File: config.mk
export PLATFORM = asap7
export DESIGN_NAME = common_fifo_1w2r_dffram
export DESIGN_NICKNAME = d
export VERILOG_FILES = /design/src/rtl/common_fifo_1w2r_dffram_pkg.sv /design/src/rtl/common_fifo_1w2r_dffram_ram.sv /design/src/rtl/common_fifo_1w2r_dffram.sv
export SDC_FILE = /design/constraint.sdc
export NUM_CORES = 1
export LEC_CHECK = 0
export BUFFER_PORTS_ARGS = -buffer_cell BUFx2_ASAP7_75t_R
export CORE_MARGIN = 1
export CORE_UTILIZATION = 35
export CORNER = WC
export CTS_CLUSTER_DIAMETER = 15
export DETAILED_ROUTE_END_ITERATION = 7
export SYNTH_ARGS = -nofsm -noshare
export SYNTH_HDL_FRONTEND = slang
export SYNTH_SLANG_ARGS = --single-unit
File: constraint.sdc
# times in ps, capacitances in fF
create_clock -name clk -period 1030 [get_ports clk]
set_clock_uncertainty 20 [all_clocks]
set_input_delay 206 -clock clk [delete_from_list [all_inputs] [get_ports clk]]
set_output_delay 206 -clock clk [all_outputs]
set_load 0.5 [all_outputs]
File: src/rtl/common_fifo_1w2r_dffram_pkg.sv
// Shared helpers for the one-write/two-read FIFO.
package common_fifo_1w2r_dffram_pkg;

  localparam int MAX_POPS = 2;

  // A request of 3 saturates to the two read ports available.
  function automatic logic [1:0] clamp_pop(input logic [1:0] req);
    return req[1] ? 2'd2 : req;
  endfunction

endpackage

File: src/rtl/common_fifo_1w2r_dffram_ram.sv
// Flop-based storage: one write port (A), two asynchronous read ports (B, C).
module common_dffram_3a1w2r #(
  parameter int DATA_WIDTH = 8,
  parameter int DEPTH      = 8,
  parameter int AW         = 3
) (
  input  logic                  clk,
  input  logic                  reset,
  input  logic                  a_we,
  input  logic [AW-1:0]         a_addr,
  input  logic [DATA_WIDTH-1:0] a_wdata,
  input  logic [AW-1:0]         b_addr,
  output logic [DATA_WIDTH-1:0] b_rdata,
  input  logic [AW-1:0]         c_addr,
  output logic [DATA_WIDTH-1:0] c_rdata
);

  logic [DATA_WIDTH-1:0] mem_q [DEPTH];
  logic [DATA_WIDTH-1:0] mem_d [DEPTH];

  always_comb begin
    mem_d = mem_q;
    if (a_we) mem_d[a_addr] = a_wdata;
  end

  always_ff @(posedge clk or posedge reset) begin
    if (reset) begin
      for (int i = 0; i < DEPTH; i++) mem_q[i] <= '0;
    end else begin
      mem_q <= mem_d;
    end
  end

  assign b_rdata = mem_q[b_addr];
  assign c_rdata = mem_q[c_addr];

endmodule

File: src/rtl/common_fifo_1w2r_dffram.sv
// FIFO with a single push port and up to two pops per cycle; zero-latency reads.
module common_fifo_1w2r_dffram
  import common_fifo_1w2r_dffram_pkg::*;
#(
  parameter int DATA_WIDTH = 8,
  parameter int DEPTH      = 8
) (
  input  logic                         clk,
  input  logic                         reset,
  input  logic                         push_valid,
  output logic                         push_ready,
  input  logic [DATA_WIDTH-1:0]        push_data,
  input  logic [1:0]                   pop_req,
  output logic                         pop0_valid,
  output logic [DATA_WIDTH-1:0]        pop0_data,
  output logic                         pop1_valid,
  output logic [DATA_WIDTH-1:0]        pop1_data,
  output logic [$clog2(DEPTH+1)-1:0]   count,
  output logic                         empty,
  output logic                         full,
  output logic                         err_underflow
);

  localparam int AW = (DEPTH > 1) ? $clog2(DEPTH) : 1;
  localparam int CW = $clog2(DEPTH + 1);

  logic [AW-1:0] wptr_q, wptr_d, rptr_q, rptr_d;
  logic [CW-1:0] count_q, count_d, req_c, npop;
  logic          err_q, err_d, push_acc;

  always_comb begin
    req_c    = CW'(clamp_pop(pop_req));
    npop     = (req_c > count_q) ? count_q : req_c;
    // Full blocks pushes regardless of a same-cycle pop.
    push_acc = push_valid && (count_q != CW'(DEPTH));
    count_d  = count_q + CW'(push_acc) - npop;
    wptr_d   = wptr_q + AW'(push_acc);
    // DEPTH is a power of two, so truncation gives the modulo wrap.
    rptr_d   = rptr_q + npop[AW-1:0];
    err_d    = err_q | (req_c > count_q);
  end

  always_ff @(posedge clk or posedge reset) begin
    if (reset) begin
      wptr_q  <= '0;
      rptr_q  <= '0;
      count_q <= '0;
      err_q   <= 1'b0;
    end else begin
      wptr_q  <= wptr_d;
      rptr_q  <= rptr_d;
      count_q <= count_d;
      err_q   <= err_d;
    end
  end

  common_dffram_3a1w2r #(
    .DATA_WIDTH (DATA_WIDTH),
    .DEPTH      (DEPTH),
    .AW         (AW)
  ) u_ram (
    .clk     (clk),
    .reset   (reset),
    .a_we    (push_acc),
    .a_addr  (wptr_q),
    .a_wdata (push_data),
    .b_addr  (rptr_q),
    .b_rdata (pop0_data),
    .c_addr  (rptr_q + AW'(1)),
    .c_rdata (pop1_data)
  );

  assign count         = count_q;
  assign empty         = (count_q == '0);
  assign full          = (count_q == CW'(DEPTH));
  assign push_ready    = !full;
  assign pop0_valid    = (count_q != '0);
  assign pop1_valid    = (count_q >= CW'(2));
  assign err_underflow = err_q;

endmodule

---- Word level (Yosys, flattened, before mapping) ----
Cells that the tools add are included.
W data, S select, Z words.
storage, ports and cells
  register bits after elaboration ......... 75
  output and inout bits ................... 26
  word-level logic and storage cells ...... 45
operators by class
  add/sub/neg operators ................... 5
  magnitude comparators ................... 6
  equal/unequal tests ..................... 2
  mux-type cells .......................... 11
  bitwise operators ....................... 4
  reductions and logical operators ........ 5
operator list
  cell                   number
  $bwmux W64             1
  $bmux W8 S3            2
  $mux W8                5
  $demux W8 S3           1
  $ge A4 B4 Y1 const B   3
  $not A3 Y4             3
  $add A4 B1 Y4          1
  $eq A4 B4 Y1 const B   1
  $ge A4 B2 Y1 const B   1
  $gt A2 B4 Y1           1
  $logic_not A4 Y1       1
  $lt A4 B1 Y1 const B   1
  $mux W4                1
  $ne A4 B4 Y1 const B   1
  $reduce_bool A4 Y1     1
  $sub A4 B4 Y4          1
  $add A3 B1 Y3          1
  $add A3 B1 Y3 const B  1
  $add A3 B3 Y3          1
  $logic_and A1 B1 Y1    2
  $mux W2                1
  $logic_not A1 Y1       1
  $or A1 B1 Y1           1

---- Longest topological paths before layout ----
Gate-level depths: netlist of run 1.
  depth after elaboration ................. 6
  mapped depth ............................ 11
  mapped depth without buffers ............ 8

---- Cells and area by module ----
A second synthesis of run 1 with hierarchy kept.
unflattened totals
  cell total of the unflattened synthesis .. 494
  area total of the unflattened synthesis .. 69.401 um^2
modules (own cells, without submodules)
  module                   instances  cells an instance  area each (um^2)  sequential area each (um^2)
  common_dffram_3a1w2r     1          423                58.947            24.261
  common_fifo_1w2r_dffram  1          71                 10.454            4.170

---- Worst setup path after synthesis of run 1 ----
Ideal clock, no wire load.
  path type ............................... input to register
  start ................................... input port pop_req[1]
  end ..................................... register count_q[3] (netlist: count[3])
  setup time .............................. 34.3 ps
  arrival ................................. 611.7 ps
  data required time ...................... 975.7 ps
  setup slack ............................. 364.1 ps
  cell stages on the path ................. 11
  buffers on the path ..................... 3
  cell sequence ........................... BUFx2 NOR2x1 AO221x1 BUFx6f OR2x2 BUFx6f AOI21x1 FAx1 OR4x1 OA21x2 XNOR2x2
on the way
  word-level cells in the longest chain between the ends .. 4
RTL lines
  item                  line                              source
  start, declared       common_fifo_1w2r_dffram.sv:13     input logic [1:0] pop_req,
  $mux W2 *             common_fifo_1w2r_dffram_pkg.sv:8  return req[1] ? 2'd2 : req;
  $gt A2 B4 Y1          common_fifo_1w2r_dffram.sv:33     npop = (req_c > count_q) ? count_q : req_c;
  $mux W4 *             common_fifo_1w2r_dffram.sv:33
  $sub A4 B4 Y4 *       common_fifo_1w2r_dffram.sv:36     count_d = count_q + CW'(push_acc) - npop;
  named net count_d[3]  common_fifo_1w2r_dffram.sv:28     logic [CW-1:0] count_q, count_d, req_c, npop;
  end signal, assigned  common_fifo_1w2r_dffram.sv:52     count_q <= count_d;
  end, declared         common_fifo_1w2r_dffram.sv:28
The timed path passes the listed nets; every way through them passes the cells marked *.
A chain may end at the register's enable or synchronous reset.

---- Worst setup path after layout of run 1 ----
  start ................................... register rptr_q[1]
  end ..................................... output port pop0_data[1]
on the way
  word-level cells in the longest chain between the ends .. 4
RTL lines
  item                                         line                               source
  start, declared                              common_fifo_1w2r_dffram.sv:27      logic [AW-1:0] wptr_q, wptr_d, rptr_q, rptr_d;
  start signal, assigned                       common_fifo_1w2r_dffram.sv:51      rptr_q <= rptr_d;
  $not A3 Y4 (not written as such)             common_fifo_1w2r_dffram_ram.sv:34  assign b_rdata = mem_q[b_addr];
  $bmux W8 S3                                  common_fifo_1w2r_dffram_ram.sv:34
  $mux W8 (not written as such) (2 in series)  common_fifo_1w2r_dffram_ram.sv:34
  end, declared                                common_fifo_1w2r_dffram.sv:15      output logic [DATA_WIDTH-1:0] pop0_data,
No other way between the ends. The select of a mux whose other input is x is not followed.

==> flow_summary_export.csv, run 1 <==
group,metric,value,unit
outcome,status,"completed",
worst_setup_path,r2r_cells,8,
floorplan,ioPinCount,39,
timing,fin_crit_sh,0.806,
grt,grt_pass1_vias,4432,
clock_network,postCtsSetupBuffers,0,
timing,finalHoldViolations,0,
placement,io_buffers,38,
cells_and_area,nFillCells,1010,
detailed_routing,routed_wl,1630,um
cells_and_area,area_delta_synth_final,10.7,%
synthesis,synth_comb_area_leader,"compound AO/OA/AOI/OAI gates",
worst_setup_path,path_class,"register to output port",
power,p_sw,195,uW
grt,grt_usage,0.0764,
synthesis,synth-xor-area-share,0.0253,
detailed_routing,num_vias,5057,
placement,place_congestion,0.585,
worst_setup_path,reg2reg_slack,416,ps
timing,clock.fmax,1210,MHz
detailed_routing,drc,0,
worst_setup_path,worstPathMaxFanout,24,
min_path,hold_start,"err_underflow",
clock_network,cts_root_buf,"BUFx4",
synthesis,ys_ff_latch,75,
cells_and_area,layout-drive-gt1-share,0.345,
detailed_routing,wl_m3,791,um
power,comb_power_share,0.598,
power,powerDensity,6440,nW/um^2
power,power,498,uW
clock_network,cts_inserted_buffers,9,
worst_setup_path,critPathMaxStageDelay,174,ps
detailed_routing,wl_m4,153,um
clock_network,holdBufCountCts,0,
synthesis,mappedNetlistArea,69.8,um^2
synthesis,ys_warn_count,1,
run,maxCapViolations,0,
synthesis,synth_cells,515,
worst_setup_path,cp_cell_sequence,"BUFx2, NOR2x1, AO21x1, AO222x2, OA21x2, BUFx2",
floorplan,die_width,16.1,um
clock_network,cts.path.max_buffers,2,
worst_setup_path,cp_data_arrival_time,604,ps
clock_network,tritoncts,"done",
power,power.leakage,0.641,uW
synthesis,yosys.area_share.simple,0.132,
clock_network,clk_pin_slew,37,ps
clock_network,cts_resized,0,
min_path,holdPathStages,1,
timing,fin_worst_hold_slack,62.8,ps
power,p_int,302,uW
detailed_routing,wl_m2,644,um
synthesis,synth_cell_types,37,
synthesis,ys.flop_type,"DFFASRHQNx1",
placement,dp_hpwl,1100,um
floorplan,initial_core_util,0.353,
worst_setup_path,crit_top_cell,"BUFx2",
power,seq_power_share,0.311,
grt,grt_pass1_wl,2480,um
cells_and_area,diodes,0,
timing,min_period,830,ps
floorplan,die_y,16.1,um
timing,report.final.setup_viol,0,
floorplan,dieArea,260,um^2
clock_network,clock_sinks,75,
detailed_routing,drt-initial-drc-count,153,
detailed_routing,wire_per_inst,2.28,um
cells_and_area,final_nets,622,
worst_setup_path,cp_top_family,"flip-flops",
worst_setup_path,rr_endpoint,"count[3]",
worst_setup_path,cp_num_buf_inv,2,
synthesis,synth-compound-area-share,0.327,
timing,rsz0062_at_grt,"no",
detailed_routing,dr.pass1.iters,4,
power,switching_share,0.391,
grt,grt_max_degree,53,
worst_setup_path,startpoint_type,"register",
min_path,holdPathEnd,"err_underflow",
detailed_routing,drt-vias-per-instance,7.06,
min_path,min_path_type,"register to register",
power,vdd_ir_drop_max,1420,uV
clock_network,cts_max_level,3,
floorplan,rows,52,
floorplan,core_area,198,um^2
synthesis,synth-async-reset-ratio,1.00,
synthesis,ys_seq_area_frac,0.407,
synthesis,synthAdderAreaFrac,0.00585,
detailed_routing,ant_nets,0,
worst_setup_path,regToRegStartpoint,"count[1]",
worst_setup_path,critPathSlowestCell,"DFFASRHQNx1",
grt,grt_overflow_total,0,
timing,fin_setup_tns,0,ps
timing,tightestPinTransition,253,ps
synthesis,syn_area_per_cell,0.136,um^2
timing,maxSlewHeadroom,0.208,
worst_setup_path,cp-end-kind,"output port",
worst_setup_path,cp.required,804,ps
clock_network,insertion_delay,94,ps
power,power.share.clock,0.091,
timing,drv_slew,0,
-- kinds of logic after synthesis --
family	count (synthesis)
compound gates	215
buf+inv	112
simple gates	99
flops	75
xor+xnor	11
fa+ha+maj	2
other cells	1
-- stage by stage --
step / setup WS [ps] / util / std cells / area [um^2]
after floorplan: 364 / - / 589 / 73.1
final: 200 / 0.391 / 716 / 77.3
after detailed placement: 310 / 0.382 / 700 / 75.6
after global placement: 317 / 0.382 / 700 / 75.6
after CTS: 200 / 0.391 / 716 / 77.3
after global routing: 173 / 0.391 / 716 / 77.3
-- cells in the mapped netlist (2+ instances only) --
cell / n / share of area
BUFx2: 17 / 0.018
AOI211x1: 4 / 0.010
AOI21x1: 12 / 0.020
OAI21x1: 5 / 0.0084
AO21x1: 71 / 0.089
BUFx3: 5 / 0.0063
FAx1: 2 / 0.0058
AO222x2: 3 / 0.0075
BUFx6f: 12 / 0.025
INVx2: 2 / 0.0017
NOR2x1: 12 / 0.015
NAND3x1: 2 / 0.0046
NAND2x1: 50 / 0.063
XOR2x2: 2 / 0.0046
OR2x2: 2 / 0.0025
AND2x2: 15 / 0.019
INVx1: 72 / 0.045
NAND2x2: 3 / 0.0063
AO221x1: 7 / 0.015
OR3x1: 9 / 0.011
DFFASRHQNx1: 75 / 0.41
OA211x2: 29 / 0.048
OR4x1: 2 / 0.0029
XNOR2x2: 9 / 0.021
BUFx4f: 3 / 0.0050
OA21x2: 78 / 0.11
AO211x2: 2 / 0.0067
-- power groups by stage --
stage                     Clock [uW]  Combinational, uW  Sequential [uW]
after CTS                       45.7                298              155
after global placement             0                295              156
after global routing            48.2                312              158
final                           45.2                298              155
after floorplan                    0                271              143
after detailed placement           0                297              157
-- placed cells by master (no fill, tap or decap), drive strengths merged --
cell,instances
OA211,29
XOR2,2
OAI21,5
TIEHI,75
AO221,7
BUF,55
OR4,2
AO21,71
NOR2,12
NAND3,3
OA22,1
AOI211,4
AND2,15
NAND2,53
INV,80
XNOR2,9
DFFASRHQN,75
AO222,3
OA21,78
FA,2
AND4,1
AOI21,12
AO22,1
OR2,2
OA222,1
AND3,2
AO32,1
AO211,2
OR3,9
-- state kept, by name, summed over array words and instances (netlist names) --
name           flops
u_ram.mem_q       64
err_underflow      1
wptr_q             3
count              4
rptr_q             3
-- worst max-delay path by stage --
stage | from | end | slack (ps) | depth (start not counted)
after floorplan | pop_req[1] | count[3] | 364 | 11
after global placement | rptr_q[1] | pop0_data[1] | 317 | 6
after detailed placement | rptr_q[1] | pop0_data[1] | 310 | 6
after CTS | rptr_q[1] | pop0_data[1] | 200 | 6
after global routing | rptr_q[1] | pop0_data[1] | 173 | 6
final | rptr_q[1] | pop0_data[1] | 200 | 6
-- routing by layer --
layer  GRT usage  part of all wire
M3         0.149              0.49
M7             0                 0
M5        0.0206             0.025
M6             0                 0
M4        0.0164             0.094
M2         0.187              0.40
-- cell type report --
| type | instances | area, um^2 | share of cell area |
|---|---|---|---|
| clock buffer | 11 | 1.30 | 0.0168 |
| inverter | 75 | 3.37 | 0.0436 |
| sequential | 75 | 28.4 | 0.368 |
| timing repair buffer | 44 | 3.22 | 0.0417 |
| tie | 75 | 3.28 | 0.0424 |
| tap | 104 | 3.03 | 0.0392 |
| multi-input combinational | 327 | 34.2 | 0.443 |
| clock inverter | 5 | 0.423 | 0.00547 |
(Power assumes the default switching activity.)
==> run 2: changes to the inputs <==
==> constraint.sdc (replaced) <==
# times in ps, capacitances in fF
create_clock -name clk -period 780 [get_ports clk]
set_clock_uncertainty 20 [all_clocks]
set_input_delay 156 -clock clk [delete_from_list [all_inputs] [get_ports clk]]
set_output_delay 156 -clock clk [all_outputs]
set_load 0.5 [all_outputs]
==> run 2 against run 1 <==
Net effect: cell count rose by 0.42%; final area rose by 0.66%; global-route usage rose by 0.14 points; routed wire length rose by 1.2%; die area did not move; largest cell class unchanged; combinational power rose by 34%; clock power rose by 45%; sequential share of layout area fell by 0.24 points; via count rose by 1.5%; worst setup slack got worse by 170 ps.
==> flow_summary_export.csv, run 2 (synthesized netlist as in run 1, its figures left out) <==
group,metric,value,unit
outcome,status,"completed",
power,vdd_ir_drop_max,1890,uV
cells_and_area,area_delta_synth_final,11.4,%
timing,finalHoldViolations,0,
grt,grt_busiest_layer,"M2",
timing,min_period,752,ps
clock_network,cts_root_buf,"BUFx4",
cells_and_area,regMostFlops,"u_ram.mem_q",
worst_setup_path,critPathSlowestCell,"DFFASRHQNx1",
cells_and_area,layout-drive-gt1-share,0.348,
grt,grt_max_degree,52,
placement,place_congestion,0.562,
grt,gr-usage-m2,0.189,
run,maxCapViolations,0,
floorplan,initial_core_util,0.353,
detailed_routing,ant_nets,0,
detailed_routing,wl_m3,808,um
placement,io_buffers,38,
worst_setup_path,cp-end-kind,"output port",
grt,grt_overflow_total,0,
timing,clock.fmax,1330,MHz
grt,grt_pass1_wl,2550,um
clock_network,cts.path.max_buffers,2,
timing,report.final.setup_viol,0,
timing,fin_worst_hold_slack,62.5,ps
worst_setup_path,path_class,"register to output port",
placement,dp_hpwl,1100,um
timing,tightestPinTransition,250,ps
clock_network,insertion_delay,93,ps
cells_and_area,layout_common_cells,"OA21x2 (78), DFFASRHQNx1 (75), TIEHIx1 (75), INVx1 (71), AO21x1 (71)",
grt,globalRoutem4Util,0.0144,
clock_network,clock_sinks,75,
detailed_routing,wl_m2,671,um
cells_and_area,final_nets,626,
cells_and_area,stdcell_area,77.8,um^2
clock_network,tritoncts,"done",
detailed_routing,dr.pass1.iters,3,
grt,m3_usage,0.152,
placement,placed_area,75.6,um^2
worst_setup_path,cp_data_arrival_time,576,ps
worst_setup_path,cp_cell_sequence,"INVx2, AND2x2, AO222x2, OA21x2, BUFx2",
detailed_routing,drt-vias-per-instance,7.14,
floorplan,die_y,16.1,um
clock_network,clk_pin_slew,35,ps
grt,grt_usage,0.0778,
timing,rsz0062_at_grt,"no",
power,power,666,uW
timing,drv_slew,0,
floorplan,ioPinCount,39,
clock_network,cts_inserted_buffers,9,
grt,grt_pass1_vias,4526,
detailed_routing,num_vias,5131,
power,power.leakage,0.651,uW
worst_setup_path,critPathMaxStageDelay,158,ps
detailed_routing,wire_per_inst,2.29,um
detailed_routing,wl_m4,122,um
clock_network,holdBufCountCts,0,
timing,maxSlewHeadroom,0.217,
worst_setup_path,worstPathMaxFanout,27,
floorplan,die_width,16.1,um
worst_setup_path,reg2reg_slack,166,ps
cells_and_area,final_util,0.393,
timing,fin_setup_tns,0,ps
min_path,min_path_type,"register to register",
floorplan,dieArea,260,um^2
detailed_routing,drc,0,
cells_and_area,diodes,0,
cells_and_area,largest_register_ffs,64,
power,powerDensity,8560,nW/um^2
worst_setup_path,startpoint_type,"register",
worst_setup_path,cp.required,604,ps
cells_and_area,layout_commonest_cell,"OA21x2",
timing,fin_crit_sh,0.964,
floorplan,rows,52,
detailed_routing,drt-initial-drc-count,141,
floorplan,core_area,198,um^2
detailed_routing,routed_wl,1650,um
clock_network,cts_max_level,3,
==> run 2: cell types whose count changed in the layout (fill, tap and decap cells not counted), sizes merged <==
cell,delta
INV,-3
BUF,+6
==> run 2: area by class of cell <==
class	instances	area, um^2
fillers	1001	120
multi-input cells	327	34.2
flip-flops and latches	75	28.4
repair buffers	48	3.56
inverters	75	3.37
tie cells	75	3.28
well taps	104	3.03
clock buffers	13	1.74
clock inverters	2	0.160
==> run 2: worst max-delay path: cells and delay by family (launching register included) <==
kind	cells	cell delay, ps
compound gates	2	106
buf+inv	2	135
flops	1	158
simple gates	1	80
==> run 2: final timing paths <==
check / startpoint / endpoint / cells past startpoint
worst max-delay path: rptr_q[0] / pop0_data[1] / 5
worst min-delay path: err_underflow / err_underflow / 1
worst max register to register: count[1] / count[3] / 8
worst min register to register: err_underflow / err_underflow / 1
max in group asynchronous: reset / u_ram.mem_q[11] / 3
min in group asynchronous: reset / count[2] / 2
==> run 2: routing by layer <==
layer,up-vias,share of wire
M2,2961,0.41
M4,40,0.074
M1,1846,-
M3,284,0.49
M7,-,0
M5,0,0.027
M6,0,0
==> run 2: repair_timing <==
item / CTS / global route
resized for setup: 0 / 1
setup buffers: 0 / 4
endpoints found under the setup margin: 0 / 3
==> run 2: power breakdown <==
group          total [uW]  switching [uW]  internal (uW)
logic                 400             185            215
registers             200            40.0            160
clock network        65.6            31.6           33.9
total                 666             257            409
==> run 2: metrics by stage <==
step	setup slack, ps	std cells
after global placement	123	700
after global routing	6.91	719
after CTS	8.12	715
after detailed placement	116	700
after floorplan	164	589
final	28.1	719
==> run 3: changes to the inputs <==
--- a/config.mk
+++ b/config.mk
@@ -11,6 +11,7 @@
 export CORNER = WC
 export CTS_CLUSTER_DIAMETER = 15
 export DETAILED_ROUTE_END_ITERATION = 7
+export REMOVE_ABC_BUFFERS = 1
 export SYNTH_ARGS = -nofsm -noshare
 export SYNTH_HDL_FRONTEND = slang
 export SYNTH_SLANG_ARGS = --single-unit
==> run 3 against run 2 <==
Net effect: critical path depth rose by 1; sequential power barely moved; final area down 0.32%; combinational power barely moved; via count down 1.2%.
==> flow_summary_export.csv, run 3 (synthesized netlist as in run 1, its figures left out) <==
group,metric,value,unit
timing,rsz0062_at_grt,"no",
power,powerDensity,8560,nW/um^2
worst_setup_path,reg2reg_slack,177,ps
cells_and_area,regMostFlops,"u_ram.mem_q",
clock_network,holdBufCountCts,0,
timing,finalHoldViolations,0,
clock_network,cts.path.max_buffers,2,
timing,clock.fmax,1350,MHz
placement,place_congestion,0.576,
clock_network,insertion_delay,94,ps
timing,min_period,743,ps
clock_network,cts_max_level,3,
cells_and_area,layout_common_cells,"OA21x2 (78), DFFASRHQNx1 (75), TIEHIx1 (75), INVx1 (71), AO21x1 (71)",
detailed_routing,num_vias,5071,
timing,maxSlewHeadroom,0.194,
floorplan,rows,52,
power,power.leakage,0.648,uW
worst_setup_path,cp_data_arrival_time,567,ps
clock_network,cts_inserted_buffers,9,
detailed_routing,drt-initial-drc-count,137,
cells_and_area,area_delta_synth_final,11.1,%
cells_and_area,layout-drive-gt1-share,0.344,
timing,fin_crit_sh,0.952,
worst_setup_path,cp-end-kind,"output port",
detailed_routing,drc,0,
clock_network,clock_sinks,75,
min_path,min_path_type,"register to register",
cells_and_area,final_cells,715,
cells_and_area,diodes,0,
floorplan,dieArea,260,um^2
floorplan,core_area,198,um^2
clock_network,clk_pin_slew,38,ps
floorplan,ioPinCount,39,
detailed_routing,dr.pass1.iters,4,
placement,placed_cells,699,
floorplan,die_width,16.1,um
grt,grt_max_degree,51,
cells_and_area,final_nets,621,
grt,grt_pass1_vias,4618,
timing,fin_worst_hold_slack,61.6,ps
grt,grt_usage,0.0754,
detailed_routing,ant_nets,0,
worst_setup_path,worstPathMaxFanout,31,
worst_setup_path,path_class,"register to output port",
detailed_routing,routed_wl,1600,um
worst_setup_path,cp.required,604,ps
cells_and_area,largest_register_ffs,64,
floorplan,die_y,16.1,um
cells_and_area,nFillCells,1023,
cells_and_area,layout_commonest_cell,"OA21x2",
placement,io_buffers,38,
clock_network,cts_resized,0,
grt,grt_overflow_total,0,
placement,dp_hpwl,1010,um
run,maxCapViolations,0,
clock_network,tritoncts,"done",
worst_setup_path,startpoint_type,"register",
grt,grt_pass1_wl,2470,um
timing,drv_slew,0,
timing,report.final.setup_viol,0,
outcome,status,"completed",
detailed_routing,wire_per_inst,2.24,um
power,vdd_ir_drop_max,1900,uV
clock_network,postCtsSetupBuffers,0,
timing,tightestPinTransition,258,ps
floorplan,initial_core_util,0.353,
timing,fin_setup_tns,0,ps
detailed_routing,drt-vias-per-instance,7.09,
cells_and_area,final_util,0.392,
clock_network,cts_root_buf,"BUFx4",
-- run 3: cell types whose count changed in the layout (fill, tap and decap cells not counted) --
cell,previous run,this run
BUFx2,44,41
BUFx3,4,1
BUFx10,4,2
BUFx8,0,3
BUFx5,0,1
-- run 3: worst max-delay path: stages, from the launching register on --
cell,delay [ps]
DFFASRHQNx1,124
BUFx2,120
NOR2x1,48
AO21x1,41
AO222x2,61
OA21x2,38
BUFx2,30
-- run 3: final cells by class --
type                       instances  area [um^2]  share of cell area
inverter                          75         3.37              0.0434
clock buffer                      14         1.85              0.0239
clock inverter                     2        0.160             0.00207
sequential                        75         28.4               0.367
timing repair buffer              43         3.19              0.0412
tap                              104         3.03              0.0391
multi-input combinational        327         34.2               0.441
tie                               75         3.28              0.0423
-- run 3: report_power, final --
part	internal, uW	switching (uW)
Sequential	160	37.3
Combinational	213	186
Clock	35.6	31.6
-- run 3: stage by stage --
step | worst slack (ps) | power [uW] | cell area, um^2
floorplan | -170 | 525 | 69.3
global placement | 153 | 594 | 75.5
detailed placement | 149 | 598 | 75.5
CTS | 38.7 | 665 | 77.6
global route | 16.5 | 691 | 77.6
finish | 37.1 | 664 | 77.6
-- run 3: metal layers --
metal | vias to the layer above | global-route usage | wire length [um]
M5 | 0 | 0.0265 | 62
M6 | 0 | 0 | 0
M2 | 2905 | 0.178 | 647
M4 | 54 | 0.0146 | 109
M3 | 275 | 0.150 | 781
M7 | - | 0 | 0
M1 | 1837 | - | -
-- run 3: final timing paths --
check	start	to	cells after the start
max	rptr_q[1]	pop0_data[1]	6
min	err_underflow	err_underflow	1
max reg2reg	count[1]	count[3]	8
min reg2reg	err_underflow	err_underflow	1
max in group asynchronous	reset	u_ram.mem_q[37]	3
min in group asynchronous	reset	u_ram.mem_q[61]	2
